`config.mk`:
```
export PLATFORM = ihp-sg13g2
export DESIGN_NAME = fp_flag_collector_flat
export DESIGN_NICKNAME = d
export VERILOG_FILES = /design/src/rtl/fp_flag_collector_if.sv /design/src/rtl/fp_flag_collector.sv /design/src/flat_wrapper.sv
export SDC_FILE = /design/constraint.sdc
export NUM_CORES = 1
export LEC_CHECK = 0
export ABC_AREA = 0
export BUFFER_PORTS_ARGS = -buffer_cell sg13g2_buf_2
export CAP_MARGIN = 40
export CORE_UTILIZATION = 35
export DETAILED_ROUTE_END_ITERATION = 10
export GPL_ROUTABILITY_DRIVEN = 0
export GPL_TIMING_DRIVEN = 1
export SLEW_MARGIN = 20
export SYNTH_ARGS = -nofsm -noshare
export SYNTH_HDL_FRONTEND = slang
export SYNTH_SLANG_ARGS = --single-unit
```
`constraint.sdc`:
```
create_clock -name clk -period 2.2 [get_ports clk]
set_input_delay 0.33 -clock clk [delete_from_list [all_inputs] [get_ports clk]]
set_output_delay 0.33 -clock clk [all_outputs]
set_load 0.01 [all_outputs]
```
`src/rtl/fp_flag_collector_if.sv`:
```
// Flag-input, mask and read-port signals shared between the FPU/controller side
// and the flag collector.
interface fp_flag_collector_if #(
    parameter int CNT_W = 8
);
    logic             flag_valid;
    logic [3:0]       flag_in;
    logic             mask_we;
    logic [3:0]       mask_in;
    logic             rd_req;
    logic [2:0]       rd_sel;
    logic             rd_clr;
    logic             rd_valid;
    logic [CNT_W-1:0] rd_data;
    logic [3:0]       sticky;
    logic             irq;

    modport master (
        output flag_valid, flag_in, mask_we, mask_in, rd_req, rd_sel, rd_clr,
        input  rd_valid, rd_data, sticky, irq
    );

    modport slave (
        input  flag_valid, flag_in, mask_we, mask_in, rd_req, rd_sel, rd_clr,
        output rd_valid, rd_data, sticky, irq
    );
endinterface

```
`src/rtl/fp_flag_collector.sv`:
```
// Collects FP exception flags into sticky bits and saturating counters, serves
// them through a two-state read port with clear-on-read, and raises a masked irq.
module fp_flag_collector #(
    parameter int CNT_W = 8
) (
    input  logic                clk,
    input  logic                reset,
    fp_flag_collector_if.slave  bus
);
    typedef enum logic {IDLE, RESP} state_t;

    localparam logic [CNT_W-1:0] CNT_MAX = {CNT_W{1'b1}};

    state_t           state_q, state_d;
    logic [3:0]       sticky_q, sticky_d;
    logic [3:0]       mask_q, mask_d;
    logic [CNT_W-1:0] cnt_q [4];
    logic [CNT_W-1:0] cnt_d [4];
    logic [CNT_W-1:0] cnt_base [4];
    logic             rd_valid_q, rd_valid_d;
    logic [CNT_W-1:0] rd_data_q, rd_data_d;
    logic [CNT_W-1:0] sel_data;
    logic             accept;
    logic             clr_req;

    always_comb begin
        accept   = (state_q == IDLE) && bus.rd_req;
        clr_req  = accept && bus.rd_clr;
        state_d  = state_q;
        sel_data = '0;

        case (bus.rd_sel)
            3'd0: sel_data[7:0] = {mask_q, sticky_q};
            3'd1: sel_data = cnt_q[0];
            3'd2: sel_data = cnt_q[1];
            3'd3: sel_data = cnt_q[2];
            3'd4: sel_data = cnt_q[3];
            default: sel_data = '0;
        endcase

        // A clear and a new event on the same edge keep the event.
        sticky_d = ((clr_req && bus.rd_sel == 3'd0) ? 4'b0000 : sticky_q)
                 | (bus.flag_valid ? bus.flag_in : 4'b0000);

        for (int i = 0; i < 4; i++) begin
            cnt_base[i] = (clr_req && bus.rd_sel == 3'(i + 1)) ? '0 : cnt_q[i];
            if (bus.flag_valid && bus.flag_in[i] && cnt_base[i] != CNT_MAX) begin
                cnt_d[i] = cnt_base[i] + 1'b1;
            end else begin
                cnt_d[i] = cnt_base[i];
            end
        end

        mask_d     = bus.mask_we ? bus.mask_in : mask_q;
        rd_valid_d = accept;
        rd_data_d  = accept ? sel_data : rd_data_q;

        case (state_q)
            IDLE:    if (accept) state_d = RESP;
            RESP:    state_d = IDLE;
            default: state_d = IDLE;
        endcase
    end

    always_ff @(posedge clk) begin
        if (reset) begin
            state_q    <= IDLE;
            sticky_q   <= 4'b0000;
            mask_q     <= 4'hF;
            rd_valid_q <= 1'b0;
            rd_data_q  <= '0;
            for (int i = 0; i < 4; i++) begin
                cnt_q[i] <= '0;
            end
        end else begin
            state_q    <= state_d;
            sticky_q   <= sticky_d;
            mask_q     <= mask_d;
            rd_valid_q <= rd_valid_d;
            rd_data_q  <= rd_data_d;
            for (int i = 0; i < 4; i++) begin
                cnt_q[i] <= cnt_d[i];
            end
        end
    end

    assign bus.rd_valid = rd_valid_q;
    assign bus.rd_data  = rd_data_q;
    assign bus.sticky   = sticky_q;
    assign bus.irq      = |(sticky_q & ~mask_q);
endmodule

```
`src/flat_wrapper.sv`:
```
// flat-port wrapper written by rule: the top's interface ports become plain ports
module fp_flag_collector_flat 
#(
    parameter int CNT_W = 8
)
  (clk, reset, bus_flag_valid, bus_flag_in, bus_mask_we, bus_mask_in, bus_rd_req, bus_rd_sel, bus_rd_clr, bus_rd_valid, bus_rd_data, bus_sticky, bus_irq);
  fp_flag_collector_if #(.CNT_W(CNT_W)) bus_i ();
  input  logic clk;
  input  logic reset;
  input wire logic [$bits(bus_i.flag_valid)-1:0] bus_flag_valid;
  input wire logic [$bits(bus_i.flag_in)-1:0] bus_flag_in;
  input wire logic [$bits(bus_i.mask_we)-1:0] bus_mask_we;
  input wire logic [$bits(bus_i.mask_in)-1:0] bus_mask_in;
  input wire logic [$bits(bus_i.rd_req)-1:0] bus_rd_req;
  input wire logic [$bits(bus_i.rd_sel)-1:0] bus_rd_sel;
  input wire logic [$bits(bus_i.rd_clr)-1:0] bus_rd_clr;
  output wire logic [$bits(bus_i.rd_valid)-1:0] bus_rd_valid;
  output wire logic [$bits(bus_i.rd_data)-1:0] bus_rd_data;
  output wire logic [$bits(bus_i.sticky)-1:0] bus_sticky;
  output wire logic [$bits(bus_i.irq)-1:0] bus_irq;
  assign bus_i.flag_valid = bus_flag_valid;
  assign bus_i.flag_in = bus_flag_in;
  assign bus_i.mask_we = bus_mask_we;
  assign bus_i.mask_in = bus_mask_in;
  assign bus_i.rd_req = bus_rd_req;
  assign bus_i.rd_sel = bus_rd_sel;
  assign bus_i.rd_clr = bus_rd_clr;
  assign bus_rd_valid = bus_i.rd_valid;
  assign bus_rd_data = bus_i.rd_data;
  assign bus_sticky = bus_i.sticky;
  assign bus_irq = bus_i.irq;
  fp_flag_collector #(.CNT_W(CNT_W)) u_core (.clk(clk), .reset(reset), .bus(bus_i));
endmodule
```
==> flow_summary.toml, run 1 <==
[outcome]
run_status = "finished clean"

[setup_path]
regToRegStartpoint = "u_core.cnt_q[3][3]"
worstSetupPathType = "in -> reg"
reg2reg_slack_ns = 1.14
regToRegEndpoint = "u_core.cnt_q[3][1]"
critPathRequiredTime_ns = 2.30
timing.critical_path.from = "bus_rd_sel[1]"
end_kind = "flop"
timing.critical_path.from_type = "input pin"
critPathArrivalTime_ns = 1.24
reg2regPathDepth = 4
critical_path.max_fanout = 8

[sta]
rsz0062_at_grt = "false"
hold_viol = 0
post_route_clock_period_utilization_pct = 51.8
timing.fmax_mhz = 877
max_fanout_violation_count = 0
layout_setup_ws_ns = 1.06
setup-violations-final = 0
fin_crit_ns = 1.14
timing_worst_slew_pin_value_ns = 0.249
fin_skew_ns = 0.00529
number_of_max_slew_violations_in_the_final_report = 0
fin_setup_tns_ns = 0
max_transition_margin_pct = 90.1

[routing]
wl_per_cell_microns = 24.2
wl_metal3_mm = 4.73
drt-initial-drc-count = 178
remaining_drc_errors = 0
drt_pass1_iterations = 4
route.final.wire_length_mm = 9.94
route.metal4.wl_microns = 246
antenna_left = 0
route.vias.total = 2492
length_of_routed_wiring_on_metal2_mm = 4.97
avgViaCountPerCell = 6.06

[die]
die-height_microns = 157
std_cell_rows = 31
die_area_sq_um = 24600
pin_count = 31
floorplan.die.width_microns = 157
area_of_the_core_region_sq_um = 14200
tap_cells = 0
starting_density_of_the_core_pct = 36.4

[min_path]
whs_path_depth = 3
hold_start = "reset"
hold_path_class = "in -> reg"
worst_hold_path.endpoint = "u_core.cnt_q[1][0]"

[global_route]
largest_net_degree_at_the_start_of_global_routing = 9
antenna_found_initial = 0
grt_usage_pct = 5.79
grt_overflow_total = 0
grt_pass1_vias = 2582
grt_pass1_wl_mm = 16.1

[clock_tree]
h-tree-depth = 3
path_clk_slew_ns = 0.05
clk_path_buf_depth = 2
cts_repair_resize_count = 0
numCtsBuffers = 9
clock_tree_from_tritoncts = "built"
root_buffer = "sg13g2_buf_4"
post_cts.repair.setup_buffers = 0
clock-sinks = 50
worst_skew_pair.late_latency_ns = 0.24
post_cts_hold_buffer_count = 0

[final_layout]
mostFrequentLayoutCells = "sg13g2_dfrbpq_1, sg13g2_tiehi, sg13g2_buf_2"
multiInputGateArea_sq_um = 2450
fillerInstances = 913
area.growth.synth_to_final_pct = 13.9
antennaDiodeCount = 0
share_of_layout_cells_above_drive_strength_1_pct = 13.4
finalNetCount = 424
seq_area_sq_um = 2450
final_cells = 411

[logic_synthesis]
synth_top_area_share_pct = 47.2
post_synthesis_cell_type_count = 33
mappedNetlistArea_sq_um = 5190
synth-seq-area-share_pct = 47.2
ys_warn_count = 1
synth_top_cell_by_area = "sg13g2_dfrbpq_1"
syn_area_per_cell_sq_um = 16.4
postSynthCellCount = 316
synth-seq-cells = 50
ys_top_cells_by_area = "sg13g2_dfrbpq_1, sg13g2_mux2_1, sg13g2_a221oi_1"

[place]
hpwl_after_detailed_placement_mm = 7.83
port-buffer-count = 30
placedCellCount = 396
preCtsSetupSlack_ns = 0.825

[power]
p_total_mw = 1.76
cellLeakagePower_nw = 534
vdd.ir_drop.worst_v = 0.00796
power_per_cell_area_nw_per_um2 = 299

[job]
max_cap_viol_count = 0
[report_power, final]
group	total [mW]	internal (mW)	switching, mW
Sequential	1.27	1.25	0.0175
Combinational	0.128	0.0537	0.0745
Clock	0.367	0.159	0.207
Total	1.76	1.46	0.299
[cell families (layout without fill, tap and decap cells)]
kind of cell	count (synthesis)	in the layout	synth area share [%]
and+or+nand+nor	150	150	27.8
AOI/OAI and AO/OA	67	67	14.0
DFF	50	50	47.2
buffers and inverters	32	78	5.39
muxes	14	14	4.90
xor gates and xnor gates	2	2	0.560
other	1	50	0.140
[synthesized netlist by cell type]
master and instances:
sg13g2_a21o_1 2, sg13g2_nand3_1 14, sg13g2_nor2_2 2, sg13g2_or3_1 3, sg13g2_a22oi_1 12, sg13g2_buf_4 1, sg13g2_nor3_2 3, sg13g2_and2_1 5
sg13g2_mux2_1 14, sg13g2_dfrbpq_1 50, sg13g2_nand2b_1 11, sg13g2_tiehi 1, sg13g2_nand4_1 8, sg13g2_nor2b_2 5, sg13g2_nand3b_1 3, sg13g2_nand2b_2 3
sg13g2_a221oi_1 16, sg13g2_buf_8 4, sg13g2_nor2b_1 15, sg13g2_inv_1 18, sg13g2_nor3_1 16, sg13g2_xnor2_1 2, sg13g2_nor2_1 28, sg13g2_and3_1 2
sg13g2_o21ai_1 12, sg13g2_nand2_1 13, sg13g2_buf_1 5, sg13g2_or2_1 7, sg13g2_and3_2 3, sg13g2_nor4_1 2, sg13g2_buf_2 4, sg13g2_a21oi_1 25
sg13g2_and4_1 7
[metrics by stage]
stage               cell area, sq um  util [%]  hold slack (ns)
finish                          5900      41.5            0.310
global route                    5900      41.5            0.301
CTS                             5900      41.5            0.305
detailed placement              5740      40.3            0.304
global placement                5740      40.3            0.291
floorplan                       5540         -            0.278
[worst max path at each step]
stage	slack (ns)	to
6_report	1.06	u_core.bus.rd_data[1]
5_1_grt	0.96	u_core.cnt_q[1][4]
4_1_cts	1.07	bus_irq
3_5_place_dp	0.83	u_core.bus.rd_data[1]
3_3_place_gp	0.86	u_core.bus.rd_data[2]
2_1_floorplan	1.13	u_core.cnt_q[0][6]
[state kept, by name (all words and copies together), names as in the netlist]
signal,flops
u_core.cnt_q,32
u_core.bus.rd_data,8
u_core.bus.sticky,4
u_core.mask_q,4
u_core.bus.rd_valid,1
u_core.state_q,1
[layout make-up]
| cell class | count | area share, % |
|---|---|---|
| sequential | 50 | 41.5 |
| multi-input combinational | 233 | 41.5 |
| timing repair buffer | 45 | 6.45 |
| tie | 50 | 6.15 |
| clock buffer | 9 | 2.21 |
| inverter | 18 | 1.66 |
| clock inverter | 6 | 0.553 |
[worst max-delay path, stage by stage]
cell and delay [ns]:
sg13g2_buf_2 0.07, sg13g2_buf_1 0.17, sg13g2_buf_1 0.19, sg13g2_inv_1 0.07, sg13g2_nor3_1 0.15, sg13g2_a221oi_1 0.11, sg13g2_a221oi_1 0.15
[metal layers]
| layer | vias up | track usage, % | part of all wire [%] |
|---|---|---|---|
| Metal1 | 1312 | - | - |
| Metal4 | 0 | 0 | 2.5 |
| Metal2 | 1124 | 13.7 | 50 |
| Metal3 | 56 | 9.85 | 48 |
| Metal5 | - | 0 | 0 |
No activity file was read; power rests on OpenSTA's default activity.
==> run 2: changes to the inputs <==
- clock period: 2.2 -> 0.9 ns (I/O delays scaled with it)
==> run 2 against run 1 <==
The flow now finishes with violations (setup timing). Count of clock-buffer cells in the layout did not move. Critical path depth fell by 1. Non-clock buffer count rose by 77. Clock skew rose by 0.0028 ns. Utilization rose by 5.9 points. Flip-flop and latch count did not move. Clock power rose by 150%. Final area rose by 14%. Largest power group unchanged.
==> flow_summary.toml, run 2 (synthesis results as in run 1) <==
[setup_path]
critPathRequiredTime_ns = 1.01
worstSetupPathType = "reg -> reg"
critical_path.max_fanout = 4
cpPeakStageDelay_ns = 0.19
critical_path.top_delay_family = "compound AO/OA/AOI/OAI gates"
reg2reg_slack_ns = -0.06
timing.critical_path.from_type = "flop"
worst-path-stages = 6
timing.critical_path.slowest_stage_cell = "sg13g2_dfrbpq_1"
regToRegStartpoint = "u_core.cnt_q[3][1]"
cpMostUsedCell = "sg13g2_o21ai_1"
crit_chain = "nand4_1, buf_1, o21ai_1, buf_2, o21ai_1, a21oi_1"
timing.critical_path.from = "u_core.cnt_q[3][1]"
end_kind = "flop"
reg2regPathDepth = 6
critPathArrivalTime_ns = 1.07
crit_buf_inv = 2

[place]
port-buffer-count = 30
hpwl_after_detailed_placement_mm = 8.54

[sta]
hold_viol = 0
fin_setup_tns_ns = -0.262
fin_crit_ns = 0.962
layout_setup_ws_ns = -0.0624
timing.fmax_mhz = 1040
timing_worst_slew_pin_value_ns = 0.192
post_route_clock_period_utilization_pct = 107
finalHoldWorstSlack_ns = 0.108
number_of_max_slew_violations_in_the_final_report = 0
fin_skew_ns = 0.00809
setup-violations-final = 6
max_transition_margin_pct = 92.4
max_fanout_violation_count = 0
rsz0062_at_grt = "true"

[global_route]
largest_net_degree_at_the_start_of_global_routing = 9
grt_overflow_total = 0
grt_pass1_vias = 2642
grt_pass1_wl_mm = 16.7
antenna_found_initial = 0
grt_usage_pct = 6.03

[min_path]
whs_path_depth = 2
hold_start = "reset"
hold_path_class = "in -> reg"

[final_layout]
top_register = "u_core.cnt_q"
area.growth.synth_to_final_pct = 29.9
mostFrequentLayoutCells = "sg13g2_buf_1, sg13g2_tiehi, sg13g2_buf_2"
antennaDiodeCount = 0
largest_register_ff_count = 32
finalNetCount = 501
share_of_layout_cells_above_drive_strength_1_pct = 24.8
mostFrequentLayoutCell = "sg13g2_buf_1"
fillerInstances = 864

[power]
power_per_cell_area_nw_per_um2 = 652
vdd.ir_drop.worst_v = 0.00797
cellLeakagePower_nw = 494
p_total_mw = 4.39

[clock_tree]
path_clk_slew_ns = 0.05
worst_skew_pair.late_latency_ns = 0.24
numCtsBuffers = 9
clk_path_buf_depth = 2
clock_tree_from_tritoncts = "built"
h-tree-depth = 3
post_cts_hold_buffer_count = 0
root_buffer = "sg13g2_buf_4"
clock-sinks = 50

[routing]
remaining_drc_errors = 0
wl_per_cell_microns = 22.7
avgViaCountPerCell = 5.52
drt-initial-drc-count = 176
route.final.wire_length_mm = 11.1
drt_pass1_iterations = 5
antenna_left = 0
route.vias.total = 2694

[die]
tap_cells = 0
floorplan.die.width_microns = 157
starting_density_of_the_core_pct = 36.4
std_cell_rows = 31
die_area_sq_um = 24600
pin_count = 31
die-height_microns = 157
area_of_the_core_region_sq_um = 14200

[outcome]
run_status = "finished, violations left"
failed_checks = "setup timing"

[job]
max_cap_viol_count = 0
==> run 2: changes by cell type in the layout (fill, tap and decap cells not counted), moves of 9 or more <==
cell,before,now
sg13g2_nor3_1,16,7
sg13g2_buf_2,30,47
sg13g2_dfrbpq_1,50,34
sg13g2_dfrbpq_2,0,16
sg13g2_buf_1,15,69
sg13g2_nor3_2,3,12
==> run 2: layer usage <==
metal	GRT usage, %	vias up	part of all wire [%]	wire, microns
Metal1	-	1465	-	-
Metal2	14.5	1181	53	5890
Metal3	10.1	48	45	4940
Metal4	0	0	2.4	266
Metal5	0	-	0	0
==> run 2: final timing paths <==
| check | endpoint |
|---|---|
| worst min-delay path | u_core.cnt_q[2][0] |
| worst max-delay path | u_core.cnt_q[3][3] |
| worst min register to register | u_core.bus.rd_data[5] |
| worst max register to register | u_core.cnt_q[3][3] |
==> run 2: area by class of cell <==
| cell class | instances | area [sq um] | share of cell area [%] |
|---|---|---|---|
| multi-input cells | 233 | 2600 | 38.6 |
| flip-flops and latches | 50 | 2480 | 36.8 |
| repair buffers | 122 | 1030 | 15.3 |
| tie cells | 50 | 363 | 5.39 |
| clock buffers | 9 | 131 | 1.94 |
| inverters | 18 | 98.0 | 1.45 |
| clock inverters | 6 | 32.7 | 0.485 |
==> run 2: timing repair <==
item                                    4_1_cts  5_1_grt
hold endpoints to repair                      0        0
endpoints found under the setup margin       10       39
resized for setup                             6       39
pin swaps                                     5       29
setup buffers                                 2       18
==> run 2: power breakdown <==
group          internal [mW]  total (mW)  switching (mW)
Clock                  0.389       0.901           0.512
Sequential              3.07        3.10          0.0325
Combinational          0.176       0.393           0.217
==> run 2: stage by stage <==
step	cell area [sq um]	cells	util (%)	worst slack, ns
after detailed placement	6230	454	43.8	-0.0812
after CTS	6430	471	45.2	-0.0155
after global routing	6740	488	47.3	-0.115
after global placement	6230	454	43.8	-0.0508
final	6740	488	47.3	-0.0624
after floorplan	5540	365	-	0.000622
==> run 3: changes to the inputs <==
- CORE_UTILIZATION: 35 -> 44
- PLACE_DENSITY: not set -> 0.7
==> run 3 against run 2 <==
The run still ends with setup timing unresolved. First-iteration DRC count up 23%. Via count rose by 2.9%. Die area decreased by 16%. Combinational power is 1% lower. Total power decreased by 0.24%. Count of clock-buffer cells in the layout did not move. Flip-flop and latch count stayed put. Routed wire length fell by 1.4%.
==> flow_summary.toml, run 3 (synthesis results as in run 1) <==
[final_layout]
fillerInstances = 661
finalNetCount = 507
final_cells = 494
largest_register_ff_count = 32
area.growth.synth_to_final_pct = 29.3
top_register = "u_core.cnt_q"
share_of_layout_cells_above_drive_strength_1_pct = 22.9
antennaDiodeCount = 0
mostFrequentLayoutCell = "sg13g2_buf_1"
final_area_sq_um = 6700
mostFrequentLayoutCells = "sg13g2_buf_1, sg13g2_tiehi, sg13g2_buf_2"

[setup_path]
end_kind = "flop"
reg2reg_slack_ns = -0.02
regToRegEndpoint = "u_core.cnt_q[3][6]"
reg2regPathDepth = 4
critPathArrivalTime_ns = 1.04
regToRegStartpoint = "u_core.cnt_q[3][3]"
critical_path.max_fanout = 3
worstSetupPathType = "reg -> reg"
cpPeakStageDelay_ns = 0.19
timing.critical_path.from_type = "flop"
timing.critical_path.slowest_stage_cell = "sg13g2_dfrbpq_1"
crit_chain = "nand4_1, or3_1, mux2_1, nor2b_2"
critPathRequiredTime_ns = 1.02

[sta]
finalHoldWorstSlack_ns = 0.150
fin_crit_ns = 0.918
rsz0062_at_grt = "true"
layout_setup_ws_ns = -0.0179
fin_skew_ns = 0.00292
max_transition_margin_pct = 91.3
post_route_clock_period_utilization_pct = 102
setup-violations-final = 3
hold_viol = 0
timing_worst_slew_pin_value_ns = 0.219
timing.fmax_mhz = 1090
fin_setup_tns_ns = -0.0335
max_fanout_violation_count = 0
number_of_max_slew_violations_in_the_final_report = 0

[die]
area_of_the_core_region_sq_um = 11400
starting_density_of_the_core_pct = 45.4
pin_count = 31
die_area_sq_um = 20600
std_cell_rows = 28
floorplan.die.width_microns = 144
tap_cells = 0
die-height_microns = 144

[min_path]
hold_start = "bus_mask_in[2]"
whs_path_depth = 3
hold_path_class = "in -> reg"
worst_hold_path.endpoint = "u_core.mask_q[2]"

[routing]
antenna_left = 0
wl_per_cell_microns = 22.2
drt_pass1_iterations = 4
drt-initial-drc-count = 216
route.final.wire_length_mm = 10.9
remaining_drc_errors = 0
route.vias.total = 2771
avgViaCountPerCell = 5.61

[clock_tree]
root_buffer = "sg13g2_buf_4"
worst_skew_pair.late_latency_ns = 0.24
clk_path_buf_depth = 2
clock-sinks = 50
h-tree-depth = 3
path_clk_slew_ns = 0.05
numCtsBuffers = 9
clock_tree_from_tritoncts = "built"

[power]
vdd.ir_drop.worst_v = 0.00956
power_per_cell_area_nw_per_um2 = 654
cellLeakagePower_nw = 320

[place]
preCtsSetupSlack_ns = -0.0753
hpwl_after_detailed_placement_mm = 8.40
port-buffer-count = 30
placedCellCount = 465
placed_area_sq_um = 6290

[global_route]
grt_usage_pct = 7.26
grt_pass1_wl_mm = 16.7
largest_net_degree_at_the_start_of_global_routing = 9
grt_overflow_total = 0
grt_pass1_vias = 2737
antenna_found_initial = 0

[outcome]
failed_checks = "setup timing"
run_status = "finished, violations left"

[job]
max_cap_viol_count = 0
==> run 3: cell type report <==
| type | instances | area, sq um | share of cell area, % |
|---|---|---|---|
| Inverter | 18 | 98.0 | 1.46 |
| Tie cell | 50 | 363 | 5.41 |
| Clock buffer | 9 | 131 | 1.95 |
| Clock inverter | 6 | 32.7 | 0.487 |
| Multi-Input combinational cell | 233 | 2560 | 38.2 |
| Sequential cell | 50 | 2480 | 37.1 |
| Timing Repair Buffer | 128 | 1040 | 15.5 |
==> run 3: how the worst max path moves through the flow <==
| stage | startpoint | to | cells past startpoint |
|---|---|---|---|
| after floorplan | u_core.cnt_q[0][2] | u_core.cnt_q[0][6] | 4 |
| after global placement | bus_rd_sel[0] | u_core.bus.rd_data[1] | 6 |
| after detailed placement | bus_rd_sel[0] | u_core.bus.rd_data[4] | 6 |
| after CTS | u_core.cnt_q[3][4] | u_core.cnt_q[3][6] | 4 |
| after global routing | u_core.cnt_q[3][3] | u_core.cnt_q[3][6] | 4 |
| final | u_core.cnt_q[3][3] | u_core.cnt_q[3][6] | 4 |
==> run 3: stage by stage <==
step	power (mW)	utilization [%]
3_5_place_dp	3.50	55.0
6_report	4.38	58.7
2_1_floorplan	3.35	-
4_1_cts	4.39	56.8
5_1_grt	4.56	58.7
3_3_place_gp	3.49	55.0
==> run 3: where the power goes <==
| group | total, mW | internal (mW) | switching, mW |
|---|---|---|---|
| sequential | 3.10 | 3.07 | 0.0276 |
| clock | 0.899 | 0.389 | 0.510 |
| combinational | 0.389 | 0.174 | 0.215 |
| total | 4.38 | 3.63 | 0.752 |
==> run 3: critical path: cells and delay by family (launching register included) <==
| kind | cells | cell delay (ns) |
|---|---|---|
| flops | 1 | 0.19 |
| mux | 1 | 0.15 |
| simple gates | 3 | 0.47 |
==> run 3: metal layers <==
| metal | wire length [microns] | vias to the layer above | global-route usage, % |
|---|---|---|---|
| Metal1 | - | 1481 | - |
| Metal4 | 348 | 0 | 0 |
| Metal2 | 6080 | 1224 | 19.1 |
| Metal3 | 4520 | 66 | 10.9 |
| Metal5 | 0 | - | 0 |
==> run 3: timing repair <==
item | in CTS | in global routing
setup endpoints to repair | 6 | 40
setup buffers | 5 | 10
resized for setup | 6 | 37
pin swaps | 5 | 30
hold buffers | 0 | 0
